--- config.mk ---
export PLATFORM = ihp-sg13g2
export DESIGN_NAME = topk_doc_selector
export DESIGN_NICKNAME = d
export VERILOG_FILES = /design/src/rtl/rag_csd_pkg.sv /design/src/rtl/topk_insert_sorter.sv /design/src/rtl/topk_doc_selector.sv
export SDC_FILE = /design/constraint.sdc
export NUM_CORES = 2
export LEC_CHECK = 0
export BUFFER_PORTS_ARGS = -buffer_cell sg13g2_buf_2
export CAP_MARGIN = 25
export CORE_MARGIN = 30
export CORE_UTILIZATION = 61
export CTS_CLUSTER_SIZE = 5
export DETAILED_ROUTE_END_ITERATION = 16
export GPL_TIMING_DRIVEN = 0
export HOLD_SLACK_MARGIN = 0.15
export PLACE_DENSITY = 0.95
export SETUP_SLACK_MARGIN = 0.5
export SLEW_MARGIN = 20
export SYNTH_ARGS = -nofsm -noshare
export SYNTH_HDL_FRONTEND = slang
export SYNTH_SLANG_ARGS = --single-unit
--- constraint.sdc ---
create_clock -name clk -period 6 [get_ports clk]
set_input_delay 0.6 -clock clk [delete_from_list [all_inputs] [get_ports clk]]
set_output_delay 0.6 -clock clk [all_outputs]
set_load 0.05 [all_outputs]
--- src/rtl/rag_csd_pkg.sv ---
// Shared types for the retrieval candidate selector.
// State enum, separator length, and the stored candidate entry.
package rag_csd_pkg;

  localparam int SEP_LEN      = 2;
  localparam int CAND_ID_W    = 16;
  localparam int CAND_SCORE_W = 32;
  localparam int CAND_LEN_W   = 32;

  typedef enum logic [1:0] {
    SEL_IDLE,
    SEL_COLLECT,
    SEL_BUDGET,
    SEL_DONE
  } sel_state_e;

  typedef struct packed {
    logic [CAND_ID_W-1:0]    id;
    logic [CAND_SCORE_W-1:0] score;
    logic [CAND_LEN_W-1:0]   length;
  } cand_entry_t;

endpackage

--- src/rtl/topk_insert_sorter.sv ---
// Sorted top-K table with single-cycle shift-insert.
// Ports: clear, insert_valid/insert_entry in; entries, num_valid out.
module topk_insert_sorter
  import rag_csd_pkg::*;
#(
  parameter int TOP_K = 5,
  parameter int NV_W  = $clog2(TOP_K + 1)
) (
  input  logic                      clk,
  input  logic                      rst_n,
  input  logic                      clear,
  input  logic                      insert_valid,
  input  cand_entry_t               insert_entry,
  output cand_entry_t [TOP_K-1:0]   entries,
  output logic        [NV_W-1:0]    num_valid
);

  cand_entry_t [TOP_K-1:0] ent_q, ent_d;
  logic [NV_W-1:0]         nv_q, nv_d;
  logic [TOP_K-1:0]        ahead;
  logic [NV_W-1:0]         pos;

  // Equal scores count as ahead, so earlier arrivals keep their rank.
  always_comb begin
    pos   = '0;
    ahead = '0;
    for (int i = 0; i < TOP_K; i++) begin
      ahead[i] = (NV_W'(i) < nv_q) &&
                 (ent_q[i].score >= insert_entry.score);
      pos = pos + NV_W'(ahead[i]);
    end
  end

  always_comb begin
    ent_d = ent_q;
    nv_d  = nv_q;
    if (clear) begin
      ent_d = '0;
      nv_d  = '0;
    end else if (insert_valid && (pos < NV_W'(TOP_K))) begin
      for (int i = 1; i < TOP_K; i++) begin
        if (NV_W'(i) > pos) begin
          ent_d[i] = ent_q[i-1];
        end
      end
      for (int i = 0; i < TOP_K; i++) begin
        if (NV_W'(i) == pos) begin
          ent_d[i] = insert_entry;
        end
      end
      if (nv_q != NV_W'(TOP_K)) begin
        nv_d = nv_q + 1'b1;
      end
    end
  end

  always_ff @(posedge clk or negedge rst_n) begin
    if (!rst_n) begin
      ent_q <= '0;
      nv_q  <= '0;
    end else begin
      ent_q <= ent_d;
      nv_q  <= nv_d;
    end
  end

  assign entries   = ent_q;
  assign num_valid = nv_q;

endmodule

--- src/rtl/topk_doc_selector.sv ---
// Keeps the best TOP_K retrieval candidates and builds the inclusion mask.
// Ports: start/config in, cand_* stream in, sel_*/num_valid/mask/busy/done out.
module topk_doc_selector
  import rag_csd_pkg::*;
#(
  parameter int TOP_K            = 5,
  parameter int MAX_SEQUENCE_LEN = 512,
  parameter int SCORE_W          = CAND_SCORE_W,
  parameter int ID_W             = CAND_ID_W,
  parameter int NV_W             = $clog2(TOP_K + 1)
) (
  input  logic                            clk,
  input  logic                            rst_n,
  input  logic                            start,
  input  logic [SCORE_W-1:0]              score_threshold,
  input  logic [31:0]                     token_budget,
  input  logic [31:0]                     query_length,
  input  logic                            cand_valid,
  output logic                            cand_ready,
  input  logic [ID_W-1:0]                 cand_id,
  input  logic [SCORE_W-1:0]              cand_score,
  input  logic [31:0]                     cand_length,
  input  logic                            cand_last,
  output logic [TOP_K-1:0][ID_W-1:0]      sel_ids,
  output logic [TOP_K-1:0][SCORE_W-1:0]   sel_scores,
  output logic [TOP_K-1:0][31:0]          sel_lengths,
  output logic [NV_W-1:0]                 num_valid,
  output logic [TOP_K-1:0]                doc_included,
  output logic                            busy,
  output logic                            done
);

  sel_state_e                state_q, state_d;
  logic [CAND_SCORE_W-1:0]   thr_q, thr_d;
  logic [31:0]               budget_q, budget_d;
  logic [32:0]               used_q, used_d;
  logic [NV_W-1:0]           idx_q, idx_d;
  logic [TOP_K-1:0]          mask_q, mask_d;

  logic                      srt_clear;
  logic                      srt_ins;
  cand_entry_t               ins_entry;
  cand_entry_t [TOP_K-1:0]   entries;
  logic [NV_W-1:0]           nv;

  cand_entry_t               cur;
  logic [33:0]               need;
  logic                      incl;
  logic [31:0]               len_clamp;

  assign len_clamp =
    (cand_length > 32'(MAX_SEQUENCE_LEN)) ?
    32'(MAX_SEQUENCE_LEN) : cand_length;

  always_comb begin
    ins_entry        = '0;
    ins_entry.id     = CAND_ID_W'(cand_id);
    ins_entry.score  = CAND_SCORE_W'(cand_score);
    ins_entry.length = len_clamp;
  end

  topk_insert_sorter #(
    .TOP_K (TOP_K),
    .NV_W  (NV_W)
  ) u_sorter (
    .clk          (clk),
    .rst_n        (rst_n),
    .clear        (srt_clear),
    .insert_valid (srt_ins),
    .insert_entry (ins_entry),
    .entries      (entries),
    .num_valid    (nv)
  );

  // Budget walk: one rank per cycle; the accumulator only grows, so a
  // query that already overflows the budget leaves every rank excluded.
  always_comb begin
    cur = '0;
    for (int i = 0; i < TOP_K; i++) begin
      if (NV_W'(i) == idx_q) begin
        cur = entries[i];
      end
    end
    need = 34'(used_q) + 34'(cur.length) + 34'(SEP_LEN);
    incl = (idx_q < nv) &&
           (cur.score >= thr_q) &&
           (need <= 34'(budget_q));
  end

  always_comb begin
    state_d   = state_q;
    thr_d     = thr_q;
    budget_d  = budget_q;
    used_d    = used_q;
    idx_d     = idx_q;
    mask_d    = mask_q;
    srt_clear = 1'b0;
    srt_ins   = 1'b0;
    unique case (state_q)
      SEL_IDLE: begin
        if (start) begin
          state_d   = SEL_COLLECT;
          srt_clear = 1'b1;
          mask_d    = '0;
          thr_d     = CAND_SCORE_W'(score_threshold);
          budget_d  = token_budget;
          used_d    = 33'(query_length) + 33'(SEP_LEN);
          idx_d     = '0;
        end
      end
      SEL_COLLECT: begin
        if (cand_valid) begin
          srt_ins = 1'b1;
          if (cand_last) begin
            state_d = SEL_BUDGET;
          end
        end
      end
      SEL_BUDGET: begin
        if (incl) begin
          used_d = 33'(need);
          for (int i = 0; i < TOP_K; i++) begin
            if (NV_W'(i) == idx_q) begin
              mask_d[i] = 1'b1;
            end
          end
        end
        if (idx_q == NV_W'(TOP_K - 1)) begin
          state_d = SEL_DONE;
        end else begin
          idx_d = idx_q + 1'b1;
        end
      end
      SEL_DONE: begin
        state_d = SEL_IDLE;
      end
      default: begin
        state_d = SEL_IDLE;
      end
    endcase
  end

  always_ff @(posedge clk or negedge rst_n) begin
    if (!rst_n) begin
      state_q  <= SEL_IDLE;
      thr_q    <= '0;
      budget_q <= '0;
      used_q   <= '0;
      idx_q    <= '0;
      mask_q   <= '0;
    end else begin
      state_q  <= state_d;
      thr_q    <= thr_d;
      budget_q <= budget_d;
      used_q   <= used_d;
      idx_q    <= idx_d;
      mask_q   <= mask_d;
    end
  end

  always_comb begin
    sel_ids     = '0;
    sel_scores  = '0;
    sel_lengths = '0;
    for (int i = 0; i < TOP_K; i++) begin
      sel_ids[i]     = ID_W'(entries[i].id);
      sel_scores[i]  = SCORE_W'(entries[i].score);
      sel_lengths[i] = entries[i].length;
    end
  end

  assign cand_ready   = (state_q == SEL_COLLECT);
  assign num_valid    = nv;
  assign doc_included = mask_q;
  assign busy         = (state_q != SEL_IDLE);
  assign done         = (state_q == SEL_DONE);

endmodule

Word-level counts from Yosys, hierarchy flattened:

Cells that the tools add are included.

* mux-type cells: 43
* $lt $le $gt $ge: 19
* $add $sub $neg: 9
* equality and inequality tests: 24
* reduce and logical (&&, ||, !) cells: 35

Operators by type and width (count)
* 400-bit two-way mux: 2
* 80-bit two-way mux: 9
* 64-bit two-way mux: 5
* 32-bit greater-or-equal comparator: 6
* 33-bit two-way mux: 2
* 33-bit one-hot mux with 2 select lines: 1
* 33-bit by 32-bit adder with 34-bit output: 1
* 34-bit by 2-bit adder with 34-bit output, second input constant: 1
* 34-bit by 32-bit less-or-equal comparator with 1-bit output: 1
* 32-bit by 2-bit adder with 33-bit output, second input constant: 1
* 32-bit by 10-bit > comparator with 1-bit output, second input constant: 1
* 32-bit two-way mux: 1
* 4-bit AND reduction: 6
* 2-bit != test, second input constant: 10
* 3-bit two-way mux: 5
* 2-bit AND reduction: 7
* 2-bit by 3-bit equality test with 1-bit output, first input constant: 4
* 3-bit nonzero test: 4
* 5-bit two-way mux: 2
* 5-bit one-hot mux with 2 select lines: 1
* 2-bit nonzero test: 5
* 3-bit by 1-bit adder with 3-bit output: 3
* 1-bit two-way mux: 9
* 1-bit logical AND: 8
* other kinds (23): 35

* register bits after elaboration: 510
* input bits: 181
* output and inout bits: 411
* word-level logic and storage cells: 156

Longest topological paths before layout:

* depth in word-level cells: 12
* gate-level depth with buffers: 30
* mapped depth without buffers: 18

Modules after synthesis:

Synthesis repeated with hierarchy kept, for this count alone.

* cells, all modules: 4656
* area, all modules: 68011.1 µm²

By module, submodules not included
* topk_insert_sorter: sequential area each 19742.5 µm², area an instance 44160.5 µm², cells an instance 2844, instances 1
* topk_doc_selector: sequential area each 5241.8 µm², area an instance 23850.6 µm², cells an instance 1812, instances 1

Worst setup path before layout:

Ideal clock, no wire load.

* path kind: register to register
* from: reg idx_q[0]
* to: reg used_q[20]
* data required time: 5878 ps
* path slack: 2567 ps
* buffers on the path: 12
* cell stages (with the launch flop): 31
* data arrival time: 3311 ps
* clock period less this slack: 3433 ps
* library setup time: 122 ps
* path through: dfrbpq_1 -> buf_16 -> nor2b_2 -> buf_8 -> and2_1 -> buf_8 -> a221oi_1 -> a221oi_1 -> buf_4 -> or4_1 -> buf_4 -> and3_2 -> buf_8 -> o21ai_1 -> buf_4 -> a21o_2 -> buf_8 -> a22oi_1 -> xnor2_1 -> a22oi_1 -> buf_4 -> and4_1 -> nand4_1 -> a221oi_1 -> a21oi_2 -> nand3_1 -> buf_4 -> and2_2 -> buf_8 -> buf_16 -> mux2_1

* cells in the longest elaborated chain, start to end: 12
* elaborated cells between the ends (all ways): 21
* classes of those cells: add/sub (2); order compare (3); eq/ne (5); mux (7); reduce/logical (4)

Ends and longest elaborated chain
* from (decl): RTL line topk_doc_selector.sv:37 `logic [NV_W-1:0] idx_q, idx_d;`
* from (signal assigned): RTL line topk_doc_selector.sv:156 `idx_q <= idx_d;`
* 3-bit zero test: RTL line topk_doc_selector.sv:80 `if (NV_W'(i) == idx_q) begin`
* 64-bit two-way mux (5 in series): RTL line topk_doc_selector.sv:80
* 33-bit by 32-bit adder with 34-bit output: RTL line topk_doc_selector.sv:84 `need = 34'(used_q) + 34'(cur.length) + 34'(SEP_LEN);`
* 34-bit by 2-bit adder with 34-bit output: RTL line topk_doc_selector.sv:84
* 34-bit by 32-bit less-or-equal comparator with 1-bit output: RTL line topk_doc_selector.sv:87 `(need <= 34'(budget_q));`
* 1-bit logical AND: RTL line topk_doc_selector.sv:86 `(cur.score >= thr_q) &&`
* 2-bit != test (no source line)
* 3-bit AND reduction (no source line)
* to (signal assigned): RTL line topk_doc_selector.sv:155 `used_q <= used_d;`
* to (decl): RTL line topk_doc_selector.sv:36 `logic [32:0] used_q, used_d;`

Parallel ways exist; a longest one is shown, timed or not. The select of a mux whose other input is x is not followed.
A chain may end at the register's enable or synchronous reset.

Final worst setup path:

* from: reg idx_q[2]
* to: reg used_q[23]

Same word-level chain as after synthesis.

==> key figures <==
Detailed routing
  • DR WL/cell: 43.9 um
  • WL final: roughly 220 mm
  • Routed wl Metal3: 94.2 mm
  • WL Metal2: between 80 and 90 mm
  • Via density: 7.69
  • Pre-antenna DRT Iters: 8
  • Metal4 wire len: 38.4 mm
  • Initial DRC count: 5513
  • DRC viols: 0
  • Post-route ant nets: 0
  • DR vias: 39200

Clocking
  • Worst-Skew Late Latency: 350 ps
  • Number of buffers created by CTS: 98
  • TritonCTS clock tree: done
  • Max Root-Sink Buffers: 3
  • Hold_buf cts: 0
  • Worst-path clk slew: 20 ps
  • H-tree lvl count: 4
  • Root Driver: buf_16
  • Clock sink count: 404

Layout
  • Area grow syn2layout: 22.3%
  • Fillers: 3607
  • Layout cell share with drive strength beyond 1: 14.8%
  • FF+latch area: 0.0198 sq mm
  • Multi-input gate area: 0.0299 sq mm
  • Design Area, Final: 0.0682 sq mm
  • Final net count: roughly 5300

Synthesis
  • Syn avg cell area: 13.5 sq um
  • Yosys reg bits: 404
  • Synth top area share: 35.5%
  • Main synth FF type: dfrbpq_1
  • Synth cell count leaders: buf_1, nand2_1, dfrbpq_1
  • Simple-Gate Fraction of Synth Area: about a quarter
  • Synth Cell Area: approximately 0.056 sq mm
  • Synth top area cells: dfrbpq_1, mux2_1, buf_1
  • Most common cell in the synthesized netlist: buf_1
  • Mapped Cells: 4116
  • XOR/XNOR Fraction of Synth Area: 3.07%
  • Post-synthesis mux area share: 9.15%
  • Combinational family with the most area after synthesis: simple AND/OR/NAND/NOR gates
  • Synth warn: 1
  • Post-synth top area cell: dfrbpq_1
  • Seq/Total Area, Yosys: 35.5%
  • Complex-gate fraction of the synthesized area: 17.4%
  • Post-synth cell types: between 40 and 50

Critical path
  • Most numerous cell on the critical path: buf_1
  • Startpoint types: register
  • Critical Path Max Stage Delay: 380 ps
  • Critical path class: register to register
  • Crit path capture type: register
  • Worst EP arrival: 5750 ps
  • Critical Path Slowest Stage Cell: buf_1
  • Crit Path Max Fanout: 8
  • Buffers and inverters on the worst path: 15
  • Required @ worst endpoint: 6220 ps
  • Crit-path leading delay family: buffers and inverters

STA
  • Max-fanout violation count: 1
  • Worst slew margin: between 70 and 80%
  • Pins Over Slew Limit: 0
  • Actual slew at the worst max-slew pin: 508 ps
  • Final hold violation count: 0
  • RSZ-0062 raised after global routing: false
  • Clock period minus worst slack: 5530 ps
  • Max Clk Rate: 0.181 GHz
  • Crit share post-route: between 90% and 100%
  • Final-report setup violation count: 0
  • Setup TNS: 0 ps
  • Clock skew: between 20 and 25 ps

Die
  • Starting Density: 61.8%
  • Die W: 362 um
  • Well Taps: 0
  • I/O pin count: between 500 and 600
  • Chip height: 362 um
  • CORE AREA: 0.0902 sq mm
  • Site row count: 79
  • DIE AREA: 0.131 sq mm

GRT
  • All-Layer GR Usage: 21.2%
  • Largest net degree at the start of global routing: 17
  • Total gr overflow: 0
  • First-pass GRT wire length: 310 mm
  • Initial antenna violation count: 2
  • Vias in the first global route: 35700

Power
  • Cell Int Power: 0.0103 W
  • Combinational share of power: 45.8%
  • Sequential share of power: 32.0%
  • Sw frac: between 40% and 50%
  • Static leakage: about 2000 nW
  • Power Density: around 260 mW/mm^2
  • NetSw: 0.00715 W
  • Clock network power share: between 20 and 25%
  • VDD IR max: between 9 and 10 mV

Placement
  • Detailed placement HPWL: 175 mm
  • DP Area: ~0.063 sq mm
  • GPL Wtd Cong: 0.645
  • IO buf count: approximately 520

Job
  • Max-cap viol count: 0

Worst hold path
  • Worst Hold Class: register to register

Status
  • Violated checks: max-fanout violations
  • Run status: finished with violations
[cell families (layout without fill, tap and decap cells)]
group	Yosys count	count (layout)
AO/OA/AOI/OAI	968	968
AND/OR/NAND/NOR	1563	1563
flip-flops	404	404
multiplexers	280	280
XOR/XNOR	118	118
buffers and inverters	782	1746
other	1	23
[tightest hold or removal path, cell delays in order (launching register included)]
cell and delay [ps]:
dfrbpq_1 170, nand3_1 40, o21ai_1 40
[path summary, 6_finish.rpt]
path / from / to / slack [ps] / cells after the start
max in group asynchronous: rst_n / thr_q[2] / 3820 / 7
max reg2reg: idx_q[2] / used_q[23] / 470 / 28
min reg2reg: u_sorter.entries[388] / u_sorter.entries[388] / 290 / 2
max: idx_q[2] / used_q[23] / 470 / 28
min in group asynchronous: rst_n / u_sorter.entries[81] / 1010 / 3
min: u_sorter.entries[388] / u_sorter.entries[388] / 290 / 2
[layout make-up]
type	count	area share [%]
multi-input combinational	2929	43.9
sequential	404	29.0
timing repair buffer	850	10.5
clock buffer	113	7.52
buffer	606	7.43
inverter	176	1.41
tie	22	0.234
clock inverter	1	0.00798
antenna	1	0.00798
[flip-flops by register name, summed over array words and instances, names as in the netlist]
name and count:
doc_included 5, u_sorter.entries 294, used_q 33, u_sorter.num_valid 3, idx_q 3, thr_q 32
state_q 2, budget_q 32
[routing by layer]
metal / up-vias / share of wire [%] / track usage [%]
Metal1: 16200 / - / -
Metal4: 822 / 17 / 6.68
Metal3: 4873 / 42 / 33.3
Metal5: - / 4.8 / 2.27
Metal2: 17300 / 36 / 44.0
[stage by stage]
stage	std cells	hold slack [ps]	setup WS [ps]	total power [W]	utilization [%]
after CTS	5101	286	538	0.0170	75.6
after floorplan	4137	279	2570	0.0103	-
after global routing	5102	297	501	0.0178	75.6
after detailed placement	4987	279	388	0.0130	69.9
after global placement	4658	271	173	0.0125	67.2
final	5102	287	467	0.0175	75.6
[power by group through the flow]
stage / logic (W) / clock network [W] / registers, W
after detailed placement: 0.00749 / 0 / 0.00555
after global routing: 0.00827 / 0.00393 / 0.00563
after CTS: 0.00767 / 0.00381 / 0.00556
after global placement: 0.00693 / 0 / 0.00558
after floorplan: 0.00385 / 0 / 0.00641
final: 0.00800 / 0.00387 / 0.00560
[timing repair]
| action | in CTS | in global routing |
|---|---|---|
| setup buffers | 0 | 0 |
| pin swaps | 1 | 1 |
| endpoints found under the setup margin | 24 | 24 |
| resized for setup | 4 | 5 |
[cell usage in the layout (no fill, tap or decap), drive strengths merged]
cell / netlist / routed
and2: 78 / 78
mux4: 1 / 1
nor2: 375 / 375
a22oi: 107 / 107
or3: 12 / 12
o21ai: 385 / 385
nand3b: 24 / 24
nor2b: 92 / 92
a221oi: 87 / 87
xor2: 43 / 43
nor3: 105 / 105
a21oi: 326 / 326
tielo: 1 / 22
or4: 13 / 13
and3: 29 / 29
a21o: 63 / 63
nand2b: 86 / 86
antennanp: 0 / 1
nand2: 415 / 415
and4: 17 / 17
inv: 176 / 177
xnor2: 75 / 75
mux2: 279 / 279
or2: 30 / 30
dfrbpq: 404 / 404
buf: 606 / 1569
nor4: 46 / 46
nand4: 43 / 43
nand3: 198 / 198
(Power assumes the default switching activity.)
